===== src/rtl/fir_root_pipe.sv =====
// fir_root_pipe: time-multiplexed FIR (one tap per cycle, runtime-loadable
// coefficients) followed by scale/saturate and a bit-per-cycle integer sqrt.
// Latency: TAPS+1+DW/2 cycles from accept to Out_valid (one more with
// FIR_ROOT_ROUND_EN, which rounds the root to nearest instead of flooring).
// Backpressure: accepts only in IDLE; result held in OUT until Out_ready.
// Ports:
//   Clk, Rst          clock, synchronous active-high reset
//   Data_i/In_valid/In_ready   sample input handshake
//   Coef_we/Coef_addr/Coef_data  coefficient write port (IDLE only)
//   FIRout/ROOTout/Out_valid/Out_ready  result output handshake
module fir_root_pipe #(
  parameter int DW    = 8,
  parameter int CW    = 8,
  parameter int TAPS  = 7,
  parameter int SHIFT = 0
) (
  input  logic                     Clk,
  input  logic                     Rst,
  input  logic [DW-1:0]            Data_i,
  input  logic                     In_valid,
  output logic                     In_ready,
  input  logic                     Coef_we,
  input  logic [$clog2(TAPS)-1:0]  Coef_addr,
  input  logic [CW-1:0]            Coef_data,
  output logic [DW-1:0]            FIRout,
  output logic [DW/2-1:0]          ROOTout,
  output logic                     Out_valid,
  input  logic                     Out_ready
);

  localparam int IW = $clog2(TAPS);
  localparam int AW = DW + CW + IW;   // wide enough that the sum never wraps
  localparam int HW = DW / 2;
  localparam int RW = HW + 2;         // sqrt partial remainder width
  localparam int BW = $clog2(HW);

  typedef enum logic [2:0] {
    S_IDLE, S_MAC, S_SAT, S_SQRT, S_RND, S_OUT
  } state_t;

  state_t r_state, w_next;

  logic [DW-1:0]    r_x [TAPS];
  logic [CW-1:0]    r_b [TAPS];
  logic [AW-1:0]    r_acc;
  logic [IW-1:0]    r_tap;
  logic [BW-1:0]    r_bit;
  logic [DW-1:0]    r_y;
  logic [DW-1:0]    r_rad;
  logic [RW-1:0]    r_rem;
  logic [HW-1:0]    r_root;
  logic [DW-1:0]    r_fir_q;
  logic [HW-1:0]    r_root_q;

  logic [DW+CW-1:0] w_prod;
  logic [AW-1:0]    w_y;
  logic             w_sat;
  logic [RW-1:0]    w_rem_sh;
  logic [RW-1:0]    w_trial;
  logic             w_ge;
  logic [RW-1:0]    w_rem_nxt;
  logic [HW-1:0]    w_root_nxt;

  assign w_prod = r_x[r_tap] * r_b[r_tap];
  assign w_y    = r_acc >> SHIFT;
  assign w_sat  = |w_y[AW-1:DW];

  // Restoring root step: bring down two radicand bits, try subtracting 4r+1.
  assign w_rem_sh   = {r_rem[RW-3:0], r_rad[DW-1:DW-2]};
  assign w_trial    = {r_root, 2'b01};
  assign w_ge       = (w_rem_sh >= w_trial);
  assign w_rem_nxt  = w_ge ? (w_rem_sh - w_trial) : w_rem_sh;
  assign w_root_nxt = {r_root[HW-2:0], w_ge};

`ifdef FIR_ROOT_ROUND_EN
  // rem = v - r^2; rounding up is correct when rem > r. Clamp at all-ones.
  logic [HW-1:0] w_root_rnd;
  always_comb begin
    w_root_rnd = r_root;
    if ((r_rem > {2'b00, r_root}) && (r_root != '1)) begin
      w_root_rnd = r_root + 1'b1;
    end
  end
`endif

  always_ff @(posedge Clk) begin
    if (Rst) begin
      r_state <= S_IDLE;
    end else begin
      r_state <= w_next;
    end
  end

  always_comb begin
    w_next = r_state;
    case (r_state)
      S_IDLE: if (In_valid) w_next = S_MAC;
      S_MAC:  if (r_tap == IW'(TAPS - 1)) w_next = S_SAT;
      S_SAT:  w_next = S_SQRT;
      S_SQRT: begin
        if (r_bit == '0) begin
`ifdef FIR_ROOT_ROUND_EN
          w_next = S_RND;
`else
          w_next = S_OUT;
`endif
        end
      end
      S_RND:  w_next = S_OUT;
      S_OUT:  if (Out_ready) w_next = S_IDLE;
      default: w_next = S_IDLE;
    endcase
  end

  always_ff @(posedge Clk) begin
    if (Rst) begin
      for (int i = 0; i < TAPS; i++) begin
        r_x[i] <= '0;
        r_b[i] <= '0;
      end
      r_acc    <= '0;
      r_tap    <= '0;
      r_bit    <= '0;
      r_y      <= '0;
      r_rad    <= '0;
      r_rem    <= '0;
      r_root   <= '0;
      r_fir_q  <= '0;
      r_root_q <= '0;
    end else begin
      case (r_state)
        S_IDLE: begin
          // Coefficient lands at this edge, so a sample accepted in the
          // same cycle already sees it during MAC.
          if (Coef_we && (int'(Coef_addr) < TAPS)) begin
            r_b[Coef_addr] <= Coef_data;
          end
          if (In_valid) begin
            r_x[0] <= Data_i;
            for (int i = 1; i < TAPS; i++) begin
              r_x[i] <= r_x[i-1];
            end
            r_acc <= '0;
            r_tap <= '0;
          end
        end
        S_MAC: begin
          r_acc <= r_acc + AW'(w_prod);
          r_tap <= r_tap + 1'b1;
        end
        S_SAT: begin
          r_y    <= w_sat ? '1 : w_y[DW-1:0];
          r_rad  <= w_sat ? '1 : w_y[DW-1:0];
          r_rem  <= '0;
          r_root <= '0;
          r_bit  <= BW'(HW - 1);
        end
        S_SQRT: begin
          r_rad  <= r_rad << 2;
          r_rem  <= w_rem_nxt;
          r_root <= w_root_nxt;
          r_bit  <= r_bit - 1'b1;
`ifndef FIR_ROOT_ROUND_EN
          if (r_bit == '0) begin
            r_fir_q  <= r_y;
            r_root_q <= w_root_nxt;
          end
`endif
        end
        S_RND: begin
`ifdef FIR_ROOT_ROUND_EN
          r_fir_q  <= r_y;
          r_root_q <= w_root_rnd;
`endif
        end
        default: ;
      endcase
    end
  end

  assign In_ready  = (r_state == S_IDLE);
  assign Out_valid = (r_state == S_OUT);
  assign FIRout    = r_fir_q;
  assign ROOTout   = r_root_q;

endmodule


===== config.mk =====
export PLATFORM = asap7
export DESIGN_NAME = fir_root_pipe
export DESIGN_NICKNAME = d
export VERILOG_FILES = /design/src/rtl/fir_root_pipe.sv
export SDC_FILE = /design/constraint.sdc
export NUM_CORES = 1
export LEC_CHECK = 0
export BUFFER_PORTS_ARGS = -buffer_cell BUFx2_ASAP7_75t_R
export CORE_MARGIN = 3
export CORE_UTILIZATION = 51
export CORNER = TC
export DETAILED_ROUTE_END_ITERATION = 10
export HOLD_SLACK_MARGIN = 8.0
export PLACE_DENSITY_LB_ADDON = 0.08
export REMOVE_ABC_BUFFERS = 1
export SLEW_MARGIN = 30
export SYNTH_ARGS = -nofsm -noshare
export SYNTH_HDL_FRONTEND = slang
export SYNTH_SLANG_ARGS = --single-unit

===== constraint.sdc =====
# times in ps, capacitances in fF
create_clock -name Clk -period 1060 [get_ports Clk]
set_input_delay 106 -clock Clk [delete_from_list [all_inputs] [get_ports Clk]]
set_output_delay 106 -clock Clk [all_outputs]
set_load 1 [all_outputs]

# [Word level (Yosys, flattened, before mapping)]
# Memories as Yosys holds them, arrays and structs flattened. A register that Yosys moved wholly into a read port is not among the register bits.
# Index checks and enable logic that the tools add are counted.
[op_classes] magnitude_cmp=2 shift=0 bitwise=7 muxes=39 div_mod_pow=0 n_eq_ne=10 n_addsub=4 n_reduce_logical=10 n_mul=1
[ops] operator="$mux W8" count=9
[ops] operator="$pmux W19 S2" count=1
[ops] operator="$mux W3" count=10
[ops] operator="$add A19 B16 Y19" count=1
[ops] operator="$mux W19" count=1
[ops] operator="$pmux W3 S6" count=1
[ops] operator="$mul A8 B8 Y16" count=1
[ops] operator="$pmux W4 S2" count=2
[ops] operator="$pmux W8 S2" count=1
[ops] operator="$mux W1" count=11
[ops] operator="$reduce_or A11 Y1" count=1
[ops] operator="$eq A3 B3 Y1 const B" count=3
[ops] operator="$reduce_or A8 Y1" count=1
[ops] operator="$or A1 B1 Y1" count=7
[ops] operator="$eq A3 B2 Y1 const B" count=2
[ops] operator="$ge A6 B6 Y1" count=1
[ops] operator="$ne A2 B2 Y1 const B" count=3
[ops] operator="$pmux W3 S2" count=1
[ops] operator="$mux W4" count=1
[ops] operator="$pmux W2 S2" count=1
[ops] operator="$reduce_and A2 Y1" count=2
[ops] operator="$reduce_and A4 Y1" count=1
[ops] operator="$reduce_bool A2 Y1" count=2
[ops] operator="$sub A4 B4 Y4" count=1
[ops] operator="8 further kinds" count=8
[word_totals] reg_bits=63 out_inout_bits=14 mem_count=2 romBits=0 latchBits=0 ramBits=112
[memory_table] memory="r_b" depth=7 width=8 read_ports=1 rd_ports_with_merged_regs=1 write_ports=7 line="44" text="logic [CW-1:0] r_b [TAPS];"
[memory_table] memory="r_x" depth=7 width=8 read_ports=7 rd_ports_with_merged_regs=1 write_ports=7 line="43" text="logic [DW-1:0] r_x [TAPS];"

# [Logic depth before layout (Yosys ltp)]
# Gate-level depths: netlist of the first run.
[depth] ltp_word=8 ltp_mapped=27

# [Worst setup path before layout of the first run]
# OpenSTA, ideal clock, no wires.
[synth_timing] path_type="reg2reg" start="register (tool-made name)" end="register r_acc[17]" path_buffers=5 t_required_ps=1039.6 setup_ps=20.4 t_arrival_ps=925.0 path_slack_ps=114.6 period_less_slack_ps=945.4 path_stages_with_launch=26 path_cell_list="DFFHQNx1 -> BUFx12f -> BUFx12f -> BUFx2 -> BUFx2 -> OR2x2 -> OAI21x1 -> AO221x1 -> OA21x2 -> BUFx2 -> NAND2x1 -> FAx1 -> FAx1 -> XOR2x1 -> FAx1 -> FAx1 -> FAx1 -> MAJx2 -> OA221x2 -> OA31x2 -> OR4x1 -> AND2x2 -> OR4x1 -> OA211x2 -> NAND2x1 -> AO221x1"
[synth_rtl] element="end signal, assigned" line="148" text="r_acc <= r_acc + AW'(w_prod);"
[synth_rtl] element="end, declared" line="45" text="logic [AW-1:0] r_acc;"

==> impl_metrics.yaml, run 1 <==
routing:
  m3_length_um: 1440
  vias: 10200
  drt_first_pass_iters: 5
  route.m4.wl_um: 188
  ant_nets: 0
  via_per_inst: 7.53
  wl_m2_um: 1300
  drcViolationCount: 0
  drtIter0Drc: 265
  wl_per_cell_um: 2.20
  routed.top_layer: "M5"
  routed_wl_um: 2980
clocking:
  clk_latency_ps: 89
  clkSinkCount: 178
  cts_made_buffers: 17
  cts_setup_buffers: 0
  clk_pin_slew_worst_paths_ps: 20
  cts_tree: "done"
  max-clock-path-buffers: 2
  clock-root-buffer: "BUFx4"
  cts-hold-fix-buffers: 0
  ctsResizeCount: 0
  htreeDepth: 4
setup_path:
  path_buf_inv: 3
  crit_fanout: 65
  cp_data_required_time_ps: 1141
  critPathTopFamily: "adder cells"
  timing.critical_path.to_type: "flop"
  path_cells: "BUFx3 -> AND2x2 -> AO221x1 -> OA21x2 -> NAND2x1 -> FAx1 -> FAx1 -> INVx1 -> FAx1 -> OR2x2 -> FAx1 -> INVx1 -> FAx1 -> FAx1 -> MAJx2 -> OA221x2 -> OA31x2 -> OR4x1 -> AND2x2 -> OR4x1 -> OA211x2 -> AND4x1 -> AO221x1"
  path_class: "flop to flop"
  cpPeakStageDelay_ps: 72
  start_kind: "flop"
  cp.arrival_ps: 1089
  crit_path_top_delay_cell: "FAx1"
  cpMostUsedCell: "FAx1"
global_route:
  grt_pass1_vias: 9405
  overflow: 0
  grt_pass1_wl_um: 4840
  grt_util_all_layers_pct: 6.48
  grt_max_degree: 66
layout:
  finalNonFillerCells: 1356
  diodes: 0
  fillCellCount: 1618
  drive_above_1_share_pct: 32.8
  fin_nets: 1287
  syn_to_final_growth_pct: 5.64
  fin_area_um2: 171
floorplanning:
  die_w_um: 23.8
  die_area_um2: 567
  boundaryPins: 38
  die_y_um: 23.8
  core_area_um2: 312
  start_util_pct: 51.9
  num_rows: 65
placed_design:
  place_area_um2: 162
  gp_congestion: 0.532
  port_buffers: 37
  place_inst: 1320
  dpl.hpwl_um: 2190
power_and_ir_drop:
  peakVddDrop_v: 0.00126
  power_density_nw_per_um2: 3270
  power_leakage_uw: 0.165
yosys:
  yosysWarningCount: 3
  synthXorXnorAreaFrac_pct: 4.88
  synth_fa_ha_area_share_pct: 7.53
  synth-main-ff-cell: "DFFHQNx1"
  yosysTopAreaCell: "DFFHQNx1"
  ys_ff_latch: 178
  synth_top_area_share_pct: 32.1
  syn_area_um2: 162
  yosys.area_share.simple_pct: 19.8
  async_flop_share_pct: 0
  synth_cells: 1225
  synthDistinctLibCells: 47
  synth_area_per_cell_um2: 0.132
  yosys-top-cells-area: "DFFHQNx1 (32%), FAx1 (6.3%), AND2x2 (6.1%)"
  synth_compound_area_share_pct: 27.3
  yosysSeqAreaShare_pct: 32.1
  synth_comb_area_leader: "compound AO/OA/AOI/OAI gates"
timing:
  holdWs_ps: 36.1
  post-route-period-util_pct: 95.1
  setup_violations: 0
  hold_viol_final: 0
  period_minus_slack_ps: 1008
  tns_ps: 0
  max_freq_mhz: 992
  worst_pin_slew_ps: 184
  slew-limit-headroom_pct: 42.4
  rsz0062_at_grt: "no"
  skew_ps: 6.23
  drv_slew: 0
job:
  drv_cap: 0
outcome:
  outcome: "finished, final reports clean"
min_path:
  min_path_type: "input port to flop"
[final cells by class]
cell class,count,area [µm²],area share [%]
clock inverter,9,1.68,0.981
sequential,178,51.9,30.4
clock buffer,23,5.76,3.37
tap,130,3.79,2.22
multi-input combinational,810,96.2,56.3
timing repair buffer,51,4.77,2.79
inverter,155,6.82,3.99
[cell usage after synthesis (14+ instances only)]
cell type / number
DFFHQNx1: 178
INVx1: 153
AND2x2: 112
NAND2x1: 83
BUFx2: 66
OAI22x1: 66
AO21x1: 60
OR3x1: 56
FAx1: 50
OA211x2: 50
OAI21x1: 43
XNOR2x2: 35
OA21x2: 33
NOR2x1: 29
OR2x2: 23
AND3x1: 20
MAJx2: 15
AND4x1: 14
AO211x2: 14
AOI21x1: 14
[metal layers]
metal	vias to the layer above	track usage, %
M1	4030	-
M2	5787	15.5
M3	353	12.7
M4	43	1.80
M5	0	1.35
M6	0	0
M7	-	0
[layout by cell type, fill, tap and decap left out, types with 35 or more instances in the layout]
master and n:
DFFHQNx1 177, OAI21x1 43, FAx1 50, INVx1 152, OA211x2 50, XNOR2x2 35, NAND2x1 83, BUFx2 37
AO21x1 59, AND2x2 112, OR3x1 56, OAI22x1 66
[report_power, final]
group | internal [µW] | switching (µW)
logic | 55.0 | 76.6
registers | 210 | 7.60
clock network | 123 | 85.6
total | 388 | 170
[registers in the layout, summed over array words and instances (netlist names), named ones only]
register  cells
r_state       3
ROOTout       4
FIRout        8
r_rem         4
r_rad         8
r_tap         3
r_acc        19
r_root        4
r_bit         2
r_x          56
r_y           8
r_b          56
[worst paths after layout]
path / start / to / slack, ps / depth (start not counted)
max: flop / r_acc[17]$_SDFFE_PP0P_ / 52 / 23
min: Data_i[0] / r_x[0][0]$_SDFFCE_PN0P_ / 36 / 3
max reg2reg: flop / r_acc[17]$_SDFFE_PP0P_ / 52 / 23
min reg2reg: r_x[6][3]$_SDFFCE_PP0P_ / r_x[6][3]$_SDFFCE_PP0P_ / 52 / 1
[per-stage QoR]
step | setup WS (ps) | power [µW] | util, %
finish | 51.5 | 558 | 54.8
global route | 14.6 | 574 | 54.8
CTS | 63.0 | 559 | 54.4
detailed placement | 64.7 | 356 | 52.1
global placement | 79.1 | 355 | 52.1
floorplan | -173 | 335 | -
[worst register-to-register path: stages (launching register included)]
cell and delay (ps):
DFFHQNx2 64, BUFx3 65, AND2x2 89, AO221x1 36, OA21x2 29, NAND2x1 28, FAx1 72, FAx1 71
INVx1 19, FAx1 62, OR2x2 35, FAx1 21, INVx1 18, FAx1 40, FAx1 43, MAJx2 41
OA221x2 40, OA31x2 28, OR4x1 39, AND2x2 33, OR4x1 41, OA211x2 40, AND4x1 18, AO221x1 30
[logic make-up after synthesis]
| kind of cell | count (synthesis) |
|---|---|
| AND/OR/NAND/NOR | 355 |
| adder cells (fa/ha/maj) | 65 |
| XOR/XNOR | 49 |
| AO/OA/AOI/OAI | 341 |
| buffers and inverters | 237 |
| flip-flops | 178 |
(Power assumes the default switching activity.)
==> run 2, diff against run 1 <==
Settings changed: RECOVER_POWER set to 50.
==> run 2 against run 1 <==
  * Via count increased by 0.25%
  * Register-to-register slack about the same
  * Non-clock buffer count unchanged
  * Critical path type unchanged
==> impl_metrics.yaml, run 2 (synthesized netlist as in run 1, its figures left out) <==
timing:
  worst_pin_slew_ps: 237
  post-route-period-util_pct: 95.1
  period_minus_slack_ps: 1008
  hold_viol_final: 0
  holdWs_ps: 36.1
  rsz0062_at_grt: "no"
  skew_ps: 6.63
  drv_slew: 0
  setup_violations: 0
  slew-limit-headroom_pct: 26.1
  max_freq_mhz: 992
routing:
  wl_per_cell_um: 2.20
  via_per_inst: 7.55
  m3_length_um: 1450
  drcViolationCount: 0
  route.m4.wl_um: 185
  drt_first_pass_iters: 4
  drtIter0Drc: 273
  routed_wl_um: 2980
  wl_m2_um: 1300
  routed.top_layer: "M5"
  ant_nets: 0
  vias: 10200
clocking:
  cts-hold-fix-buffers: 0
  clkSinkCount: 178
  ctsResizeCount: 0
  clk_pin_slew_worst_paths_ps: 20
  cts_setup_buffers: 0
  htreeDepth: 4
  clk_latency_ps: 89
  clock-root-buffer: "BUFx4"
  cts_tree: "done"
  max-clock-path-buffers: 2
  cts_made_buffers: 17
global_route:
  grt_util_all_layers_pct: 6.48
  grt_pass1_vias: 9405
  grt_pass1_wl_um: 4840
  grt_max_degree: 66
  overflow: 0
layout:
  final_common_cell: "DFFHQNx1"
  reg_top3: "r_b (56), r_x (56), r_acc (19)"
  finalNonFillerCells: 1356
  regArea_um2: 51.9
  drive_above_1_share_pct: 32.7
  diodes: 0
  syn_to_final_growth_pct: 5.33
  fin_nets: 1287
  fillCellCount: 1624
  final_cell_mix: "DFFHQNx1 (177), INVx1 (152), AND2x2 (112), NAND2x1 (83), OAI22x1 (66)"
  multi_input_area_um2: 96.2
setup_path:
  cp_data_required_time_ps: 1140
  crit_path_top_delay_cell: "FAx1"
  cp.arrival_ps: 1089
  path_class: "flop to flop"
  cpPeakStageDelay_ps: 71
  rrSetupSlack_ps: 52
  start_kind: "flop"
  cpMostUsedCell: "FAx1"
  timing.critical_path.to_type: "flop"
  path_cells: "BUFx3 -> AND2x2 -> AO221x1 -> OA21x2 -> NAND2x1 -> FAx1 -> FAx1 -> INVx1 -> FAx1 -> OR2x2 -> FAx1 -> INVx1 -> FAx1 -> FAx1 -> MAJx2 -> OA221x2 -> OA31x2 -> OR4x1 -> AND2x2 -> OR4x1 -> OA211x2 -> AND4x1 -> AO221x1"
  crit_fanout: 65
power_and_ir_drop:
  power_leakage_uw: 0.164
  p_seq_share_pct: 39.2
  internal_power_uw: 387
  power_frac_clock_pct: 37.4
  p_sw_share_pct: 30.4
  power_density_nw_per_um2: 3270
  peakVddDrop_v: 0.00125
  pwr-share-comb_pct: 23.4
  switchingPower_uw: 169
placed_design:
  gp_congestion: 0.532
  place_inst: 1320
  port_buffers: 37
  dpl.hpwl_um: 2190
floorplanning:
  start_util_pct: 51.9
  num_rows: 65
  core_area_um2: 312
  die_w_um: 23.8
  die_area_um2: 567
  boundaryPins: 38
  die_y_um: 23.8
outcome:
  outcome: "finished, final reports clean"
min_path:
  min_path_type: "input port to flop"
job:
  drv_cap: 0
## run 2: changes by cell type in the layout (fill, tap and decap cells not counted)
| cell | before | now |
|---|---|---|
| BUFx2 | 37 | 43 |
| BUFx3 | 9 | 5 |
| AO21x1 | 59 | 60 |
| AO21x2 | 1 | 0 |
| BUFx12f | 1 | 0 |
| BUFx16f | 2 | 1 |
## run 2: per-stage QoR
stage               power [µW]  cell area [µm²]  worst slack (ps)  setup TNS [ps]  util [%]
floorplan                  335              155              -173            -669         -
global placement           355              162              79.1               0      52.1
detailed placement         356              162              64.7               0      52.1
CTS                        559              170              63.0               0      54.4
global route               573              170              14.6               0      54.7
finish                     557              170              51.7               0      54.7
## run 2: final cells by class
class | instances | area share [%]
inverter | 155 | 4.00
timing repair buffer | 51 | 2.51
clock buffer | 23 | 3.38
multi-input combinational | 810 | 56.4
tap | 130 | 2.22
sequential | 178 | 30.5
clock inverter | 9 | 0.984
## run 2: path summary, 6_finish.rpt
path	startpoint	end	cells past startpoint
worst max-delay path	flop	r_acc[17]$_SDFFE_PP0P_	23
worst min-delay path	Data_i[0]	r_x[0][0]$_SDFFCE_PN0P_	3
worst max register to register	flop	r_acc[17]$_SDFFE_PP0P_	23
worst min register to register	r_x[6][3]$_SDFFCE_PP0P_	r_x[6][3]$_SDFFCE_PP0P_	1
## run 2: power groups by stage
stage	sequential [µW]	combinational (µW)	clock [µW]
floorplan	227	108	0
global placement	226	129	0
detailed placement	226	130	0
CTS	218	130	211
global route	218	138	217
finish	218	131	208
## run 2: per-layer routing
layer / track usage [%] / vias up
M7: 0 / -
M4: 1.80 / 48
M2: 15.5 / 5801
M6: 0 / 0
M3: 12.7 / 360
M1: - / 4030
M5: 1.35 / 0
## run 2: worst max-delay path: cells and delay by family (launching register included)
family / cells / cell delay, ps
AO/OA/AOI/OAI: 6 / 201
AND/OR/NAND/NOR: 7 / 253
buffers and inverters: 3 / 102
adder cells (fa/ha/maj): 7 / 347
flip-flops: 1 / 64
